$ cat src/rtl/vga_timing_gen_if.sv
// Raster timing bundle between the timing generator and its consumers.
// The optional frameCount signal exists only when VTIMING_FRAME_COUNT_EN is defined.
interface vga_timing_gen_if;
  logic       enable;
  logic [9:0] hPos;
  logic [9:0] vPos;
  logic [9:0] nextVPos;
  logic       hsync;
  logic       vsync;
  logic       pixelActive;
  logic       nextFrameActive;
  logic       hsyncStarting;
  logic       lineStarting;
  logic       lineEnding;
  logic       frameStarting;
`ifdef VTIMING_FRAME_COUNT_EN
  logic [15:0] frameCount;
`endif

  // Timing generator side.
  modport master (
`ifdef VTIMING_FRAME_COUNT_EN
    output frameCount,
`endif
    input  enable,
    output hPos,
    output vPos,
    output nextVPos,
    output hsync,
    output vsync,
    output pixelActive,
    output nextFrameActive,
    output hsyncStarting,
    output lineStarting,
    output lineEnding,
    output frameStarting
  );

  // Consumer side (layer engine, display pins).
  modport slave (
`ifdef VTIMING_FRAME_COUNT_EN
    input  frameCount,
`endif
    output enable,
    input  hPos,
    input  vPos,
    input  nextVPos,
    input  hsync,
    input  vsync,
    input  pixelActive,
    input  nextFrameActive,
    input  hsyncStarting,
    input  lineStarting,
    input  lineEnding,
    input  frameStarting
  );
endinterface

$ cat src/rtl/vga_timing_gen.sv
// Free-running VGA raster timing generator in the pixel clock domain.
// Every output is decoded from the next-state counters and registered, so each strobe
// is high in exactly the cycle where hPos/vPos hold the value it names.
// lineStarting/lineEnding lead the active region by LINE_LEAD pixels to cover the
// layer FIFO and blend pipeline latency.
// Optional: define VTIMING_FRAME_COUNT_EN to add a 16-bit frameCount output.
module vga_timing_gen #(
  parameter int unsigned H_ACTIVE  = 640,
  parameter int unsigned H_FP      = 16,
  parameter int unsigned H_SYNC    = 96,
  parameter int unsigned H_BP      = 48,
  parameter int unsigned V_ACTIVE  = 480,
  parameter int unsigned V_FP      = 10,
  parameter int unsigned V_SYNC    = 2,
  parameter int unsigned V_BP      = 33,
  parameter int unsigned LINE_LEAD = 6
) (
  input logic              clkPixel,
  input logic              reset,
  vga_timing_gen_if.master bus
);

  localparam int unsigned H_TOTAL = H_ACTIVE + H_FP + H_SYNC + H_BP;
  localparam int unsigned V_TOTAL = V_ACTIVE + V_FP + V_SYNC + V_BP;

  localparam logic [9:0] HLast        = 10'(H_TOTAL - 1);
  localparam logic [9:0] VLast        = 10'(V_TOTAL - 1);
  localparam logic [9:0] HActive      = 10'(H_ACTIVE);
  localparam logic [9:0] VActive      = 10'(V_ACTIVE);
  localparam logic [9:0] HSyncStart   = 10'(H_ACTIVE + H_FP);
  localparam logic [9:0] HSyncEnd     = 10'(H_ACTIVE + H_FP + H_SYNC);
  localparam logic [9:0] VSyncStart   = 10'(V_ACTIVE + V_FP);
  localparam logic [9:0] VSyncEnd     = 10'(V_ACTIVE + V_FP + V_SYNC);
  localparam logic [9:0] LineStartPos = 10'(H_TOTAL - LINE_LEAD);
  localparam logic [9:0] LineEndPos   = 10'(H_ACTIVE - LINE_LEAD);

  // The lead must fit inside the back porch so lineStarting lands on the previous line.
  if (LINE_LEAD < 1 || LINE_LEAD > H_BP) begin : gBadLineLead
    $error("vga_timing_gen: LINE_LEAD must be in 1..H_BP");
  end

  logic [9:0] hPosQ, hPosD;
  logic [9:0] vPosQ, vPosD;
  logic [9:0] nextVPosQ, nextVPosD;
  logic       hsyncQ, hsyncD;
  logic       vsyncQ, vsyncD;
  logic       pixelActiveQ, pixelActiveD;
  logic       nextFrameActiveQ, nextFrameActiveD;
  logic       hsyncStartingQ, hsyncStartingD;
  logic       lineStartingQ, lineStartingD;
  logic       lineEndingQ, lineEndingD;
  logic       frameStartingQ, frameStartingD;

  // Next raster position; holds when enable is low.
  always_comb begin
    hPosD     = hPosQ;
    vPosD     = vPosQ;
    nextVPosD = nextVPosQ;
    if (bus.enable) begin
      if (hPosQ == HLast) begin
        hPosD     = '0;
        vPosD     = nextVPosQ;
        nextVPosD = (nextVPosQ == VLast) ? '0 : nextVPosQ + 10'd1;
      end else begin
        hPosD = hPosQ + 10'd1;
      end
    end
  end

  // Decode levels and strobes from the next position; strobes are suppressed while frozen.
  always_comb begin
    hsyncD           = !((hPosD >= HSyncStart) && (hPosD < HSyncEnd));
    vsyncD           = !((vPosD >= VSyncStart) && (vPosD < VSyncEnd));
    pixelActiveD     = (hPosD < HActive) && (vPosD < VActive);
    nextFrameActiveD = (nextVPosD < VActive);
    hsyncStartingD   = bus.enable && (hPosD == HSyncStart);
    lineStartingD    = bus.enable && (hPosD == LineStartPos) && (nextVPosD < VActive);
    lineEndingD      = bus.enable && (hPosD == LineEndPos) && (vPosD < VActive);
    frameStartingD   = bus.enable && (hPosD == '0) && (vPosD == '0);
  end

  // Register counters and all decoded outputs.
  always_ff @(posedge clkPixel or posedge reset) begin
    if (reset) begin
      hPosQ            <= '0;
      vPosQ            <= '0;
      nextVPosQ        <= 10'd1;
      hsyncQ           <= 1'b1;
      vsyncQ           <= 1'b1;
      pixelActiveQ     <= 1'b1;
      nextFrameActiveQ <= 1'b1;
      hsyncStartingQ   <= 1'b0;
      lineStartingQ    <= 1'b0;
      lineEndingQ      <= 1'b0;
      frameStartingQ   <= 1'b1;
    end else begin
      hPosQ            <= hPosD;
      vPosQ            <= vPosD;
      nextVPosQ        <= nextVPosD;
      hsyncQ           <= hsyncD;
      vsyncQ           <= vsyncD;
      pixelActiveQ     <= pixelActiveD;
      nextFrameActiveQ <= nextFrameActiveD;
      hsyncStartingQ   <= hsyncStartingD;
      lineStartingQ    <= lineStartingD;
      lineEndingQ      <= lineEndingD;
      frameStartingQ   <= frameStartingD;
    end
  end

`ifdef VTIMING_FRAME_COUNT_EN
  logic [15:0] frameCountQ, frameCountD;

  // Count frame starts reached by advancing; the reset-release frame is not counted.
  always_comb begin
    frameCountD = frameStartingD ? frameCountQ + 16'd1 : frameCountQ;
  end

  // Frame counter register.
  always_ff @(posedge clkPixel or posedge reset) begin
    if (reset) begin
      frameCountQ <= '0;
    end else begin
      frameCountQ <= frameCountD;
    end
  end

  assign bus.frameCount = frameCountQ;
`endif

  assign bus.hPos            = hPosQ;
  assign bus.vPos            = vPosQ;
  assign bus.nextVPos        = nextVPosQ;
  assign bus.hsync           = hsyncQ;
  assign bus.vsync           = vsyncQ;
  assign bus.pixelActive     = pixelActiveQ;
  assign bus.nextFrameActive = nextFrameActiveQ;
  assign bus.hsyncStarting   = hsyncStartingQ;
  assign bus.lineStarting    = lineStartingQ;
  assign bus.lineEnding      = lineEndingQ;
  assign bus.frameStarting   = frameStartingQ;

endmodule

$ cat src/flat_wrapper.sv
// flat-port wrapper written by rule: the top's interface ports become plain ports
module vga_timing_gen_flat 
#(
  parameter int unsigned H_ACTIVE  = 640,
  parameter int unsigned H_FP      = 16,
  parameter int unsigned H_SYNC    = 96,
  parameter int unsigned H_BP      = 48,
  parameter int unsigned V_ACTIVE  = 480,
  parameter int unsigned V_FP      = 10,
  parameter int unsigned V_SYNC    = 2,
  parameter int unsigned V_BP      = 33,
  parameter int unsigned LINE_LEAD = 6
)
  (clkPixel, reset, bus_enable, bus_hPos, bus_vPos, bus_nextVPos, bus_hsync, bus_vsync, bus_pixelActive, bus_nextFrameActive, bus_hsyncStarting, bus_lineStarting, bus_lineEnding, bus_frameStarting);
  vga_timing_gen_if bus_i ();
  input logic clkPixel;
  input logic reset;
  input wire logic [$bits(bus_i.enable)-1:0] bus_enable;
  output wire logic [$bits(bus_i.hPos)-1:0] bus_hPos;
  output wire logic [$bits(bus_i.vPos)-1:0] bus_vPos;
  output wire logic [$bits(bus_i.nextVPos)-1:0] bus_nextVPos;
  output wire logic [$bits(bus_i.hsync)-1:0] bus_hsync;
  output wire logic [$bits(bus_i.vsync)-1:0] bus_vsync;
  output wire logic [$bits(bus_i.pixelActive)-1:0] bus_pixelActive;
  output wire logic [$bits(bus_i.nextFrameActive)-1:0] bus_nextFrameActive;
  output wire logic [$bits(bus_i.hsyncStarting)-1:0] bus_hsyncStarting;
  output wire logic [$bits(bus_i.lineStarting)-1:0] bus_lineStarting;
  output wire logic [$bits(bus_i.lineEnding)-1:0] bus_lineEnding;
  output wire logic [$bits(bus_i.frameStarting)-1:0] bus_frameStarting;
  assign bus_i.enable = bus_enable;
  assign bus_hPos = bus_i.hPos;
  assign bus_vPos = bus_i.vPos;
  assign bus_nextVPos = bus_i.nextVPos;
  assign bus_hsync = bus_i.hsync;
  assign bus_vsync = bus_i.vsync;
  assign bus_pixelActive = bus_i.pixelActive;
  assign bus_nextFrameActive = bus_i.nextFrameActive;
  assign bus_hsyncStarting = bus_i.hsyncStarting;
  assign bus_lineStarting = bus_i.lineStarting;
  assign bus_lineEnding = bus_i.lineEnding;
  assign bus_frameStarting = bus_i.frameStarting;
  vga_timing_gen #(.H_ACTIVE(H_ACTIVE), .H_FP(H_FP), .H_SYNC(H_SYNC), .H_BP(H_BP), .V_ACTIVE(V_ACTIVE), .V_FP(V_FP), .V_SYNC(V_SYNC), .V_BP(V_BP), .LINE_LEAD(LINE_LEAD)) u_core (.clkPixel(clkPixel), .reset(reset), .bus(bus_i));
endmodule
$ cat config.mk
export PLATFORM = asap7
export DESIGN_NAME = vga_timing_gen_flat
export DESIGN_NICKNAME = d
export VERILOG_FILES = /design/src/rtl/vga_timing_gen_if.sv /design/src/rtl/vga_timing_gen.sv /design/src/flat_wrapper.sv
export SDC_FILE = /design/constraint.sdc
export NUM_CORES = 1
export LEC_CHECK = 0
export ABC_AREA = 1
export BUFFER_PORTS_ARGS = -buffer_cell BUFx4_ASAP7_75t_R
export CAP_MARGIN = 40
export CORE_MARGIN = 2
export CORE_UTILIZATION = 35
export CORNER = BC
export CTS_BUF_LIST = BUFx4_ASAP7_75t_R BUFx8_ASAP7_75t_R
export DETAILED_ROUTE_END_ITERATION = 8
export GPL_TIMING_DRIVEN = 0
export PLACE_DENSITY = 0.59
export REMOVE_ABC_BUFFERS = 1
export SLEW_MARGIN = 20
export SYNTH_ARGS = -nofsm -noshare
export SYNTH_HDL_FRONTEND = slang
export SYNTH_SLANG_ARGS = --single-unit
$ cat constraint.sdc
# times in ps, capacitances in fF
create_clock -name clkPixel -period 265 [get_ports clkPixel]
set_clock_uncertainty 15 [all_clocks]
set_input_delay 13.25 -clock clkPixel [delete_from_list [all_inputs] [get_ports clkPixel]]
set_output_delay 13.25 -clock clkPixel [all_outputs]
set_load 1 [all_outputs]
==> flow_metrics.tcl, run 1 <==
set metrics [dict create \
    status "complete, no violations" \
    die_w_um 14.2 \
    worst_path_most_repeated_cell "NOR2x2" \
    ys_ff_latch 38 \
    stdcell_area_um2 46.6 \
    grt_pass1_vias 2339 \
    vias 2416 \
    clk_path_buf_depth 2 \
    synth-seq-area-share_pct 39.3 \
    track_usage_pct 4.61 \
    htreeDepth 2 \
    overflow 0 \
    fin_crit_sh_pct 94.7 \
    viasPerCell 5.43 \
    synth_top_cell_area_share_pct 39.3 \
    cts_tree "done" \
    place_area_um2 44.4 \
    gp_congestion 0.547 \
    nets 373 \
    drt_iter0_drc 33 \
    ir_drop_uv 4360 \
    numCtsBuffers 5 \
    rows 37 \
    ios 41 \
    drive_gt1_share_pct 30.5 \
    ant_nets 0 \
    core_um2 101 \
    cts_sinks 38 \
    die_h_um 14.2 \
    cp.required_ps 278 \
    synthDistinctLibCells 31 \
    clk_latency_ps 42 \
    worstSetupPathType "reg2reg" \
    layout_commonest_cell "INVx1" \
    grt_max_degree 15 \
    worstPathCellList "NOR2x1, NAND2x1, NOR2x2, NAND2x2, NOR2x1, NOR2x2, NOR2x2, NAND2x2, INVx3, NAND3x1" \
    dp_hpwl_um 621 \
    leakage_nw 27.4 \
    port-buffer-count 40 \
    layout_common_cells "55 x INVx1, 45 x BUFx4, 39 x NAND2x1" \
    arrival_ps 264 \
    wl_um 737 \
    start_util_pct 36.2 \
    syn-mean-instance-area_um2 0.133 \
    setup_viol 0 \
    worstHoldPathType "in2reg" \
    syn-cell-area_um2 36.7 \
    fmax_ghz 3.99 \
    clk_pin_slew_worst_paths_ps 17 \
    cap_violations 0 \
    slew_viol_final 0 \
    crit_slowest_cell "DFFASRHQNx1" \
    critPathLaunchType "register" \
    powerDensity_nw_per_um2 18800 \
    fin_util_pct 45.9 \
    synth_warnings 1 \
    cts_root_buffer "BUFx4" \
    grt_pass1_wl_um 1180 \
    firstDrtPassIters 2 \
    fin_crit_ps 251 \
    yosys.area.top_type "DFFASRHQNx1" \
    die-area_um2 203 \
    path_max_fanout 7 \
    area.growth.synth_to_final_pct 26.9 \
    end_kind "register" \
    drcViolationCount 0 \
    fin_tns_setup_ps 0 \
    postSynthCellCount 276 \
    tightest_slew_ps 92.3 \
    rsz0062_at_grt "false" \
    num_antenna_cells 0 \
    cpPeakStageDelay_ps 57 \
    avgRoutedWirePerCell_um 1.66 \
    worst_slew_margin_rel_pct 71.1 \
    synthTopCellsByArea "DFFASRHQNx1 39%, NAND2x1 9.3%, INVx1 6.6%, NOR2x1 6.2%, NAND3x1 6.1%" \
    hold_violations 0 \
]
[flip-flops by register name, indices dropped and copies added, names as in the netlist]
signal                      cells
u_core.bus.pixelActive          1
u_core.bus.lineEnding           1
u_core.bus.hPos                10
u_core.bus.hsyncStarting        1
u_core.bus.lineStarting         1
u_core.bus.frameStarting        1
u_core.bus.vPos                10
u_core.bus.hsync                1
u_core.bus.nextFrameActive      1
u_core.bus.nextVPos            10
u_core.bus.vsync                1
[what timing repair did]
item                                   CTS  global route
hold buffers                             4             0
setup buffers                            0             9
gates resized for setup                  0             1
setup endpoints to repair                0             4
endpoints found under the hold margin   15             0
[path summary, 6_finish.rpt]
check                                       start                     end  slack (ps)  cells after the start
min                                    bus_enable  u_core.bus.nextVPos[3]           2                      4
min in group asynchronous                   reset  u_core.bus.nextVPos[5]           3                      4
min reg2reg                u_core.bus.nextVPos[7]  u_core.bus.nextVPos[7]          29                      1
max reg2reg                    u_core.bus.hPos[3]        u_core.bus.hsync          14                     10
max                            u_core.bus.hPos[3]        u_core.bus.hsync          14                     10
max in group asynchronous                   reset  u_core.bus.pixelActive         165                      5
[cell type report]
type,instances,area [um^2]
Multi-Input combinational cell,167,18.6
Clock buffer,8,1.04
Timing Repair Buffer,55,5.57
Sequential cell,38,14.4
Tie cell,38,1.66
Tap cell,74,2.16
Fill cell,567,54.9
Inverter,65,3.13
[metal layers]
layer	global-route usage, %	wire length [um]
M4	2.02	60
M2	10.1	298
M5	0.911	17
M7	0	0
M3	9.44	360
M6	0	0
[where the power goes]
part	switching [mW]	internal [mW]
registers	0.0483	0.219
clock network	0.0703	0.0958
logic	0.244	0.196
[stage by stage]
stage               total power [mW]  hold slack (ps)  cells  worst slack [ps]
finish                         0.874             2.14    445              14.1
global route                   0.911             2.06    445              2.39
CTS                            0.845             1.09    436              4.82
detailed placement             0.678             26.4    424              7.20
global placement               0.673             28.0    422              8.26
floorplan                      0.587             6.38    308              24.1
[Yosys cell counts]
library cell / n
TIEHIx1: 1
AND3x2: 1
BUFx4f: 1
NAND3x1: 14
BUFx3: 3
XNOR2x2: 1
INVx1: 55
DFFASRHQNx1: 38
INVx2: 6
AO22x1: 2
AND2x2: 11
AOI21x1: 10
AND3x4: 1
OR4x1: 3
AND3x1: 10
AOI211x1: 1
BUFx6f: 1
NAND2x1: 39
XOR2x2: 8
AND4x1: 4
INVx3: 2
OAI21x1: 11
NOR3x1: 5
AO21x1: 2
INVx4: 1
NOR2x2: 7
OR3x1: 1
NOR2x1: 26
INVx8: 1
OA21x2: 2
NAND2x2: 8
[critical path: cells and delay by family (launching register included)]
| family | cells | cell delay (ps) |
|---|---|---|
| buf+inv | 1 | 7 |
| simple gates | 9 | 154 |
| flops | 1 | 57 |
[kinds of logic after synthesis]
kind of cell | synth area share (%)
xor gates and xnor gates | 3.93
buffers and inverters | 9.98
AOI/OAI and AO/OA | 8.90
and+or+nand+nor | 37.8
other | 0.119
DFF | 39.3
No activity file was read; power rests on OpenSTA's default activity.
==> run 2, diff against run 1 <==
- CTS_BUF_LIST: BUFx4_ASAP7_75t_R BUFx8_ASAP7_75t_R -> unset
==> run 2 against run 1 <==
Against the previous run: total power decreased by 2.3%; flip-flop and latch count unchanged; combinational power about the same; worst hold slack improved by 1.6 ps; clock power decreased by 11%; first-iteration DRC count increased by 12%; non-clock buffer count unchanged; largest cell class unchanged; core utilization decreased by 0.14 points; cell area decreased by 0.31%; clock-buffer cell count unchanged; final cell count unchanged; highest routed layer unchanged.
==> flow_metrics.tcl, run 2 (synthesis gave the netlist of run 1 again) <==
set metrics [dict create \
    dp.cells 424 \
    r2r_slack_ps 12 \
    ios 41 \
    nets 373 \
    arrival_ps 263 \
    dp_hpwl_um 621 \
    cap_violations 0 \
    firstDrtPassIters 3 \
    grt_pass1_wl_um 1180 \
    fmax_ghz 3.96 \
    start_util_pct 36.2 \
    instances_no_fill 445 \
    avgRoutedWirePerCell_um 1.65 \
    die-area_um2 203 \
    num_antenna_cells 0 \
    cp.required_ps 276 \
    port-buffer-count 40 \
    end_kind "register" \
    fin_crit_sh_pct 95.3 \
    htreeDepth 2 \
    ir_drop_uv 4130 \
    die_w_um 14.2 \
    grt_pass1_vias 2334 \
    wl_um 736 \
    drt_iter0_drc 37 \
    clk_path_buf_depth 2 \
    hold_violations 0 \
    clk_pin_slew_worst_paths_ps 25 \
    fin_tns_setup_ps 0 \
    worstHoldPathType "in2reg" \
    worstSetupPathType "reg2reg" \
    path_max_fanout 6 \
    setup_viol 0 \
    drcViolationCount 0 \
    leakage_nw 27.3 \
    powerDensity_nw_per_um2 18400 \
    overflow 0 \
    layout_commonest_cell "INVx1" \
    layout_common_cells "55 x INVx1, 40 x BUFx4, 39 x NAND2x1" \
    drive_gt1_share_pct 30.5 \
    status "complete, no violations" \
    critPathLaunchType "register" \
    cts_sinks 38 \
    numCtsBuffers 5 \
    fin_crit_ps 253 \
    area.growth.synth_to_final_pct 26.5 \
    die_h_um 14.2 \
    worst_slew_margin_rel_pct 71.1 \
    gp_congestion 0.547 \
    vias 2418 \
    rows 37 \
    viasPerCell 5.43 \
    tightest_slew_ps 92.4 \
    rsz0062_at_grt "false" \
    track_usage_pct 4.60 \
    ant_nets 0 \
    cts_tree "done" \
    grt_max_degree 15 \
    cts_root_buffer "BUFx2" \
    slew_viol_final 0 \
    timing.hold.ws_ps 3.73 \
    core_um2 101 \
    clk_latency_ps 39 \
]
## run 2: repair_timing
| item | in CTS | in global routing |
|---|---|---|
| setup buffers | 0 | 9 |
| setup endpoints to repair | 0 | 6 |
| hold buffers | 4 | 0 |
| resized for setup | 0 | 1 |
| endpoints found under the hold margin | 15 | 0 |
## run 2: stage by stage
step	instance area (um^2)	setup WS (ps)	power (mW)	util, %
floorplan	37.8	24.1	0.587	-
global placement	44.0	8.26	0.673	43.4
detailed placement	44.4	7.20	0.678	43.7
CTS	45.5	3.57	0.824	44.9
global route	46.4	0.750	0.891	45.8
finish	46.4	12.4	0.854	45.8
## run 2: metal layers
metal  routed length, um  GRT usage (%)  vias to the layer above
M1                     -              -                      983
M2                   294           10.1                     1320
M3                   360           9.44                       92
M4                    63           1.96                       23
M5                    17          0.850                        0
M6                     0              0                        0
M7                     0              0                        -
## run 2: worst paths after layout
kind | startpoint | endpoint | depth (start not counted)
min reg2reg | u_core.bus.nextVPos[7] | u_core.bus.nextVPos[7] | 1
max | u_core.bus.hPos[5] | u_core.bus.lineStarting | 10
min in group asynchronous | reset | u_core.bus.nextVPos[5] | 4
min | bus_enable | u_core.bus.nextVPos[3] | 4
max reg2reg | u_core.bus.hPos[5] | u_core.bus.lineStarting | 10
max in group asynchronous | reset | u_core.bus.pixelActive | 5
## run 2: where the power goes
group          leakage [nW]  switching (mW)  internal [mW]
registers              4.47          0.0484          0.218
clock network         0.674          0.0704         0.0762
logic                  22.1           0.244          0.196
total                  27.3           0.363          0.491
## run 2: area by class of cell
| cell class | count | area (um^2) |
|---|---|---|
| clock buffer | 8 | 0.889 |
| tie | 38 | 1.66 |
| sequential | 38 | 14.4 |
| inverter | 65 | 3.13 |
| fill | 570 | 55.0 |
| tap | 74 | 2.16 |
| timing repair buffer | 55 | 5.57 |
| multi-input combinational | 167 | 18.6 |
## run 2: critical path, stage by stage (launching register included)
cell and delay (ps):
DFFASRHQNx1 67, NAND2x2 20, NOR2x2 10, NAND2x2 20, NOR2x2 23, INVx4 12
NAND2x2 8, NOR2x2 14, NAND2x1 12, OR3x1 24, NOR2x1 8
